===== config.mk =====
export PLATFORM = ihp-sg13g2
export DESIGN_NAME = signed_divider
export DESIGN_NICKNAME = d
export VERILOG_FILES = /design/src/rtl/signed_divider.sv
export SDC_FILE = /design/constraint.sdc
export NUM_CORES = 1
export LEC_CHECK = 0
export BUFFER_PORTS_ARGS = -buffer_cell sg13g2_buf_2
export CELL_PAD_IN_SITES_DETAIL_PLACEMENT = 1
export CELL_PAD_IN_SITES_GLOBAL_PLACEMENT = 2
export CORE_UTILIZATION = 42
export CTS_CLUSTER_SIZE = 5
export DETAILED_ROUTE_END_ITERATION = 10
export GPL_TIMING_DRIVEN = 1
export PLACE_DENSITY_LB_ADDON = 0.3
export RECOVER_POWER = 25
export SETUP_SLACK_MARGIN = 0.5
export SYNTH_ARGS = -nofsm -noshare
export SYNTH_HDL_FRONTEND = slang
export SYNTH_SLANG_ARGS = --single-unit

===== constraint.sdc =====
create_clock -name clk -period 4.4 [get_ports clk]
set_input_delay 0.66 -clock clk [delete_from_list [all_inputs] [get_ports clk]]
set_output_delay 0.66 -clock clk [all_outputs]
set_load 0.02 [all_outputs]

===== src/rtl/signed_divider.sv =====
// Iterative signed divider (MIPS DIV semantics) producing quotient on lo and remainder on hi.
// Restoring algorithm on magnitudes, one quotient bit per cycle, sign fix-up in a final cycle.
module signed_divider #(
  parameter int unsigned WIDTH = 32
) (
  input  logic             clk,
  input  logic             reset,
  input  logic             start,
  input  logic [WIDTH-1:0] a,
  input  logic [WIDTH-1:0] b,
  output logic [WIDTH-1:0] hi,
  output logic [WIDTH-1:0] lo,
  output logic             ready,
  output logic             div_zero,
  output logic             busy
);

  localparam int unsigned CW = $clog2(WIDTH);

  typedef enum logic [1:0] {IDLE, PREP, ITER, FIX} state_t;

  state_t           state, state_nxt;
  logic [WIDTH-1:0] quo, rem, dsr;
  logic [CW-1:0]    cnt;
  logic             sign_q, sign_r;
  logic             accept_c, zero_c;
  logic [WIDTH:0]   shifted_c, diff_c;

  // Partial remainder shifted left with the next dividend bit, then trial subtract.
  assign shifted_c = {rem, quo[WIDTH-1]};
  assign diff_c    = shifted_c - {1'b0, dsr};

  always_ff @(posedge clk) begin
    if (reset) state <= IDLE;
    else       state <= state_nxt;
  end

  always_comb begin
    state_nxt = state;
    accept_c  = 1'b0;
    zero_c    = 1'b0;
    case (state)
      IDLE: begin
        if (start) begin
          if (b != '0) begin
            accept_c  = 1'b1;
            state_nxt = PREP;
          end else begin
            zero_c = 1'b1;
          end
        end
      end
      PREP: state_nxt = ITER;
      ITER: if (cnt == '0) state_nxt = FIX;
      FIX:  state_nxt = IDLE;
      default: state_nxt = IDLE;
    endcase
  end

  // Datapath and registered outputs; quo doubles as the shifting dividend.
  always_ff @(posedge clk) begin
    if (reset) begin
      hi       <= '0;
      lo       <= '0;
      ready    <= 1'b0;
      div_zero <= 1'b0;
      busy     <= 1'b0;
      quo      <= '0;
      rem      <= '0;
      dsr      <= '0;
      cnt      <= '0;
      sign_q   <= 1'b0;
      sign_r   <= 1'b0;
    end else begin
      ready    <= 1'b0;
      div_zero <= zero_c;
      case (state)
        IDLE: begin
          if (accept_c) begin
            quo    <= a;
            dsr    <= b;
            sign_q <= a[WIDTH-1] ^ b[WIDTH-1];
            sign_r <= a[WIDTH-1];
            busy   <= 1'b1;
          end
        end
        PREP: begin
          if (quo[WIDTH-1]) quo <= -quo;
          if (dsr[WIDTH-1]) dsr <= -dsr;
          rem <= '0;
          cnt <= CW'(WIDTH - 1);
        end
        ITER: begin
          if (!diff_c[WIDTH]) begin
            rem <= diff_c[WIDTH-1:0];
            quo <= {quo[WIDTH-2:0], 1'b1};
          end else begin
            rem <= shifted_c[WIDTH-1:0];
            quo <= {quo[WIDTH-2:0], 1'b0};
          end
          cnt <= cnt - CW'(1);
        end
        FIX: begin
          lo    <= sign_q ? -quo : quo;
          hi    <= sign_r ? -rem : rem;
          ready <= 1'b1;
          busy  <= 1'b0;
        end
        default: ;
      endcase
    end
  end

endmodule


==> reports/results.txt, run 1 <==
The run finished, with violations left. The final reports fail on max-fanout violations. For this block, the via count after detailed routing is 11,800. From synthesis to final layout, the design area changed by 14.0%. Registers take 0.00843 mm².

Adding up every negative setup slack in the final design gives 0 ps. The internal power summed over all cells was 3580 µW. Entering global routing, the biggest net connects 17 pins. The number of setup buffers added after CTS is 0. The number of register bits inferred by synthesis came out at 172. For the max-fanout violation count, the log shows 1.

The tools report the number of hold-slack violations in the final timing report as 0. The first global-routing pass estimated 84,600 µm of wire. The top fanout value on the critical path is 8. For the worst-skew pair, the clock arrives at the later sink with an insertion delay of 380 ps. The measured slew at the worst slew-check pin works out to 601 ps.

The highest attainable clock frequency was 331 MHz. The tools report the source of the worst hold timing path as hi[8]. In this run switching power makes up 22.7% of total power. The logs give 0 for the initial antenna violation count and 1,989 for the post-route non-filler standard cell count. Summed over all nets, wire length on Metal3 after detailed routing comes to 23,400 µm. CTS placed an instance of sg13g2_buf_8 at the clock tree root.

Synthesis handed over a netlist of 1,679 instances. The net count of the finished layout is 2,046. TritonCTS built the clock tree.

The layout has 3,899 filler cells. In this run the vertical extent of the chip is 268 µm. The tools report the number of antenna-violating nets in the routed design as 0. In this run the worst hold path is classified as flip-flop to flip-flop. Sequential share of power: 50.0%. The effective utilization at floorplan came out at 42.6%. The run gives 12,300 as the number of global-route vias before repair.

The analysis attributes to cell leakage a power of 1.64 µW. The synthesized netlist occupies a cell area of 0.0228 mm². The remaining global-route overflow is 0.

The critical path goes through nor2b_2 -> a21o_2 -> a221oi_1 -> a221oi_1 -> nor4_2 -> o21ai_1 -> nand4_1 -> nand4_1 -> nand4_1 -> nand3_1 -> xnor2_1 -> buf_2 -> nor2_2 -> xnor2_1 -> o21ai_1. The total setup violations reported at the end of the flow came out at 0. In this design, the critical path's most frequently occurring cell is sg13g2_nand4_1. The largest voltage drop on the vdd net came out at 2.44 mV. The library cells used most frequently in the layout, excluding fill and tap cells, are sg13g2_nor2_1 (221), sg13g2_buf_1 (187), sg13g2_dfrbpq_1 (172), sg13g2_tiehi (172), sg13g2_nand2_1 (154).

The tools report the share of total power in combinational logic as 14.5%. The post-detailed-route via-to-cell ratio came out at 5.94. In the routed design, unresolved DRC markers number 0.

Buffers inserted to repair hold after CTS numbered 0. Setup repair after global routing left no endpoint under its margin. The tools report the core outline area as 0.0536 mm². The biggest cell delay along the critical path was 390 ps.

The share of the clock period used by the worst path after layout was 68.7%. The design received a total of 0 well taps at floorplan. In this run the power density over the cells is 178 mW/mm².

The worst setup path is of the flip-flop to flip-flop kind. The data arrival time at the worst-slack endpoint came out at 3260 ps. For this block, the initial DRC count from the detailed router was 582. Dividing the synthesized area by the synthesized cell count gives 13.6 µm². Of the synthesized area, sequential elements account for 37.0%. At the end of routability-driven placement, the weighted congestion stood at 0.511. Clock net sink count: 172.

The die area is 0.0718 mm². Clock-pin slew was measured on the worst setup and hold paths at 30 ps. The startpoint identified for the worst register-to-register timing path is dsr[0].

The netlist uses 36 different library cells. The total routed wirelength is 53,900 µm. Detailed routing placed a total of 948 µm of wire on Metal4. Of the total power, the clock network draws 35.5%. During placement, the flow inserted port buffers numbering 133. Clock tree synthesis inserted a total of 49 buffers. Most common cell after layout, fill and taps aside: sg13g2_nor2_1. The run gives 1,928 as the post-placement cell count.

Share of post-route cells with drive strength above 1: 8.90%. The run gives 76.0% as the worst-case headroom to the max-slew limit. Post-CTS repair changed the size of 0 cells. The buffer levels on the longest clock path was 3. Across the routed clock network, the largest skew measured is 10.7 ps. After legalization and detailed placement, the total HPWL measured 42,300 µm.

The first detailed-routing pass ran for 5 iterations. The number of diodes added for antenna fixing came out at 0. STA classifies the critical path startpoint as a flip-flop.

The logs give 0.0123 mm² for the area of combinational cells with multiple inputs and 61 for the total number of placement rows. The H-tree was split into 5 levels. The floorplan step set the die width to 268 µm. The analysis attributes to net switching a power of 1050 µW. Among all flip-flop cells after synthesis, the most frequent one is sg13g2_dfrbpq_1.

The top-level I/O count was 134. Across the run, the number of max-cap violations was 0. The mean routed wirelength per cell was 27.1 µm; the shortest period the worst path allows was 3020 ps.

The most critical setup path has its startpoint at dsr[0]. The logs give 1 for the total of warnings raised by yosys and 4640 ps for the endpoint required time on the critical path. In the global route stage, overall resource usage came out at 9.79%. The length of routed wiring on Metal2 is 29,500 µm. The largest individual stage delay along the critical path comes from the cell sg13g2_xnor2_1. STA classifies the critical path endpoint as a flip-flop.

The run gives 0 as the number of max-slew violations in the final report.
-- through the flow --
stage               setup slack [ps]  area (µm²)  power (µW)  util (%)  hold slack [ps]
global placement                1420       24500        2980      45.8              291
finish                          1380       26000        4630      48.5              297
CTS                             1300       26100        4650      48.7              303
floorplan                       1970       24000        2830         -              280
global route                    1020       26000        4810      48.5              319
detailed placement              1350       24500        3000      45.8              294
-- flip-flops by register name (all words and copies together) (netlist names) --
register	count
busy	1
cnt	5
div_zero	1
dsr	32
hi	32
lo	32
quo	32
ready	1
rem	32
sign_q	1
sign_r	1
state	2
-- Yosys cell counts, types with 29 or more instances --
library cell,instances,area (µm²)
sg13g2_buf_2,31,281
sg13g2_nor3_1,86,780
sg13g2_nor2b_1,34,308
sg13g2_nand2_1,154,1120
sg13g2_a22oi_1,57,618
sg13g2_inv_1,59,321
sg13g2_nand3_1,34,308
sg13g2_xnor2_1,114,1650
sg13g2_dfrbpq_1,172,8430
sg13g2_nor2_2,30,327
sg13g2_nand2b_1,67,608
sg13g2_nor2_1,221,1600
sg13g2_or2_1,29,263
sg13g2_a21oi_1,101,916
sg13g2_o21ai_1,135,1220
sg13g2_buf_1,136,987
sg13g2_a221oi_1,40,581
-- worst max-delay path: cells and delay by family, from the launching register on --
kind                      cells  cell delay [ps]
AOI/OAI and AO/OA             5              910
and+or+nand+nor               7              900
xor gates and xnor gates      2              500
DFF                           1              280
buffers and inverters         1              280
-- logic make-up after synthesis --
group,count (synthesis),share of synthesized area (%)
AOI/OAI and AO/OA,358,16.0
xor gates and xnor gates,134,8.53
buffers and inverters,251,8.96
DFF,172,37.0
muxes,11,0.875
other,1,0.0318
and+or+nand+nor,752,28.6
-- area by class of cell --
class | count | share of cell area (%)
Clock buffer | 49 | 5.78
Tie cell | 172 | 4.80
Clock inverter | 12 | 0.251
Multi-Input combinational cell | 1255 | 47.4
Inverter | 59 | 1.23
Sequential cell | 172 | 32.4
Timing Repair Buffer | 270 | 8.11
-- routing by layer --
layer	up-vias	part of all wire, %	global-route usage (%)
Metal1	6188	-	-
Metal2	5492	55	24.8
Metal3	140	43	15.3
Metal4	0	1.8	0.0359
Metal5	-	0	0
-- power groups by stage --
stage | Sequential, µW | Combinational (µW) | Clock (µW)
floorplan | 2280 | 557 | 0
detailed placement | 2330 | 667 | 0
CTS | 2310 | 671 | 1660
global placement | 2330 | 654 | 0
finish | 2310 | 672 | 1640
global route | 2320 | 750 | 1740
-- path summary, 6_finish.rpt --
check	endpoint	slack, ps	cells after the start
worst max-delay path	rem[7]	1380	15
worst min-delay path	hi[8]	300	2
worst max register to register	rem[7]	1380	15
worst min register to register	hi[8]	300	2
Note: power is estimated with default switching activity, not from simulation.
==> run 2, diff against run 1 <==
--- a/config.mk
+++ b/config.mk
@@ -8,7 +8,7 @@
 export BUFFER_PORTS_ARGS = -buffer_cell sg13g2_buf_2
 export CELL_PAD_IN_SITES_DETAIL_PLACEMENT = 1
 export CELL_PAD_IN_SITES_GLOBAL_PLACEMENT = 2
-export CORE_UTILIZATION = 42
+export CORE_UTILIZATION = 39
 export CTS_CLUSTER_SIZE = 5
 export DETAILED_ROUTE_END_ITERATION = 10
 export GPL_TIMING_DRIVEN = 1
==> constraint.sdc (replaced) <==
create_clock -name clk -period 3.05 [get_ports clk]
set_input_delay 0.4575 -clock clk [delete_from_list [all_inputs] [get_ports clk]]
set_output_delay 0.4575 -clock clk [all_outputs]
set_load 0.02 [all_outputs]
==> run 2 against run 1 <==
- the run still ends with max-fanout violations unresolved
- worst setup slack got worse by 960 ps
- cell area rose by 4.2%
- core utilization fell by 1.4 points
- largest cell class unchanged
- highest routed layer is now Metal5
- clock power rose by 46%
- combinational power rose by 58%
- fmax rose by 15%
- hold slack got worse by 4.7 ps
- first-iteration DRC count fell by 7.7%
- sequential share of layout area fell by 1.2 points
==> reports/results.txt, run 2 (synthesis gave the netlist of run 1 again) <==
The run finished, with violations left. Violated checks: max-fanout violations (unchanged). Register-to-register path setup slack: 420 ps (was 1380 ps). The number of global-route vias before repair was 12,600 (was 12,300); the floorplan die width was 277 µm (was 268 µm). The share of the clock period used by the worst path after layout works out to 86.4% (was 68.7%). The die area is 0.0766 mm² (was 0.0718 mm²). Setup repair after global routing could not meet its margin everywhere. The height of the die is 277 µm (was 268 µm), and the power density over the cells is 251 mW/mm² (was 178 mW/mm²). The well-tap cell count is 0 (unchanged), and the synthesis-to-finish area growth is 18.8% (was 14.0%).

Critical setup path kind: flip-flop to flip-flop (unchanged). The run gives 86,200 µm (was 84,600 µm) as the global-route wire length before repair. Reg-to-reg startpoint: dsr[1] (was dsr[0]).

The biggest cell delay along the critical path works out to 220 ps (was 390 ps). The core outline area was 0.0575 mm² (was 0.0536 mm²). The total routing resource utilization after global routing was 9.48% (was 9.79%). The tools report the source of the worst hold timing path as reset (was hi[8]).

The max-fanout violation count was 1 (unchanged); the total routed wirelength was 56,700 µm (was 53,900 µm). The count of cells along the worst hold path works out to 2 (unchanged). Worst-case hold path end point: quo[16] (was hi[8]).

The master cell of the clock root buffer was sg13g2_buf_8 (unchanged). The cell with the biggest individual delay on the critical path was sg13g2_dfrbpq_2 (was sg13g2_xnor2_1). Most used cells in the layout excluding fill and tap cells: sg13g2_buf_1 (284), sg13g2_nor2_1 (220), sg13g2_tiehi (172) (was sg13g2_nor2_1 (221), sg13g2_buf_1 (187), sg13g2_dfrbpq_1 (172), sg13g2_tiehi (172), sg13g2_nand2_1 (154)).

List of cells traversed by the critical path: nand2b_1 -> a21o_2 -> a221oi_1 -> a221oi_1 -> buf_1 -> nor4_2 -> o21ai_1 -> buf_2 -> nand4_1 -> buf_1 -> nand3_1 -> o21ai_1 -> nand3_1 -> buf_1 -> buf_1 -> buf_1 -> buf_1 -> buf_1 -> buf_1 -> buf_1 -> or3_1 -> nand3_1 -> o21ai_1 (was nor2b_2 -> a21o_2 -> a221oi_1 -> a221oi_1 -> nor4_2 -> o21ai_1 -> nand4_1 -> nand4_1 -> nand4_1 -> nand3_1 -> xnor2_1 -> buf_2 -> nor2_2 -> xnor2_1 -> o21ai_1). The setup clock skew after layout is 12.1 ps (was 10.7 ps), and the total setup violations reported at the end of the flow is 0 (unchanged). The shortest period the worst path allows is 2630 ps (was 3020 ps). The endpoint required time on the critical path is 3310 ps (was 4640 ps). The mean routed wirelength per cell was 26.9 µm (was 27.1 µm); the first-iteration detailed-routing DRC count was 537 (was 582). The leakage component of the power came out at 1.82 µW (was 1.64 µW). The buffer levels on the longest clock path was 3 (unchanged). TritonCTS built the clock tree. The logs give 0 (unchanged) for the remaining routing DRC violations and 0 (unchanged) for the number of max-slew violations in the final report.

Most common cell after layout, fill and taps aside: sg13g2_buf_1 (was sg13g2_nor2_1). For the total power after layout, the log shows 6800 µW (was 4630 µW). The run gives 0 (unchanged) as the remaining global-route overflow. The clock-pin transition on the worst setup and hold timing paths is 30 ps (about the same), and the initial antenna violation count is 0 (unchanged). The number of hold-slack violations in the final timing report came out at 0 (unchanged). Class of the most critical hold timing path: primary input to flip-flop (was flip-flop to flip-flop).

Length of the first detailed-routing pass in iterations: 4 (was 5). The measured slew at the worst slew-check pin came out at 623 ps (was 601 ps). For the final weighted congestion in routability-driven placement, the log shows 0.493 (was 0.511).

Category of the worst setup path capture point: a flip-flop (unchanged). The via total after detailed routing came out at 12,300 (was 11,800). The total number of placement rows is 63 (was 61), and the clock net sink count is 172 (unchanged).

The top fanout value on the critical path was 7 (was 8); the count of buffers from port buffering was 133 (unchanged). Cell family contributing the most delay on the critical path: buffers and inverters (was compound AO/OA/AOI/OAI gates). The cell depth of the worst flop-to-flop path was 23 (was 15). The half-perimeter wire length after placement is 43,200 µm (was 42,300 µm), and the number of buffers added by the clock tree synthesis step is 49 (unchanged). The total of max-cap violations came out at 0 (unchanged).

The tools report the worst flop-to-flop path endpoint as quo[0] (was rem[7]). Largest voltage drop on the vdd net: 6.69 mV (was 2.44 mV). The H-tree depth reported by CTS was 5 (unchanged). The run gives 0 (unchanged) as the number of diodes added for antenna fixing.

Launching element type of the critical path: a flip-flop (unchanged). The pin count of the biggest net entering global routing was 17 (unchanged); the sum of negative setup slack was 0 ps (unchanged). The number of nets in the layout is 2,162 (was 2,046). The post-detailed-route via-to-cell ratio is 5.82 (was 5.94), and the data arrival time at the worst-slack endpoint is 2890 ps (was 3260 ps).

Worst-case headroom to the max-slew limit: 75.2% (was 76.0%). The highest attainable clock frequency was 380 MHz (was 331 MHz); the clock network latency to the later pin of the worst-skew pair was 390 ps (was 380 ps). The share of post-route cells with drive strength above 1 works out to 10.8% (was 8.90%). For the top-level I/O count, the log shows 134 (unchanged).

For the effective utilization at floorplan, the log shows 39.7% (was 42.6%). Buffering stage count on the worst path with inverters included: 10 (was 1). Most frequent cell on the critical path: sg13g2_buf_1 (was sg13g2_nand4_1). The number of antenna-violating nets in the routed design was 0 (unchanged).
## run 2: metal layers
metal   GRT usage (%)  vias up  wire [µm]  part of all wire, %
Metal1              -     6430          -                    -
Metal2           23.3     5645      30300                   53
Metal3           15.3      181      25100                   44
Metal4         0.0618        3       1340                  2.4
Metal5              0        -         18                0.032
## run 2: worst max-delay path by stage
stage	startpoint	to	slack (ps)	cells past startpoint
finish	dsr[1]	quo[0]	420	23
CTS	rem[0]	hi[29]	500	15
floorplan	quo[0]	lo[31]	620	22
global placement	b[26]	quo[11]	290	10
global route	dsr[1]	rem[2]	170	20
detailed placement	b[26]	quo[6]	260	10
## run 2: what timing repair did
action,in CTS,in global routing
endpoints found under the setup margin,40,49
setup buffers,24,82
resized for setup,1,47
hold buffers,0,0
pin swaps,11,30
## run 2: power breakdown
group / switching, µW / total [µW] / internal [µW]
logic: 636 / 1060 / 428
registers: 118 / 3340 / 3220
clock network: 821 / 2390 / 1570
## run 2: per-stage QoR
| stage | hold WS [ps] | util [%] | setup WS (ps) | cell area (µm²) | std cells |
|---|---|---|---|---|---|
| after global placement | 282 | 42.8 | 288 | 24600 | 1938 |
| after floorplan | 280 | - | 623 | 24000 | 1850 |
| final | 293 | 47.1 | 415 | 27100 | 2105 |
| after detailed placement | 294 | 42.8 | 261 | 24600 | 1938 |
| after global routing | 261 | 47.1 | 165 | 27100 | 2105 |
| after CTS | 260 | 45.9 | 497 | 26400 | 2023 |
## run 2: layout make-up
class                   count  area [µm²]
clock buffers              49        1500
inverters                  59         321
tie cells                 172        1250
flip-flops and latches    172        8460
fillers                  4205       30400
clock inverters            12        65.3
repair buffers            386        3080
multi-input cells        1255       12400
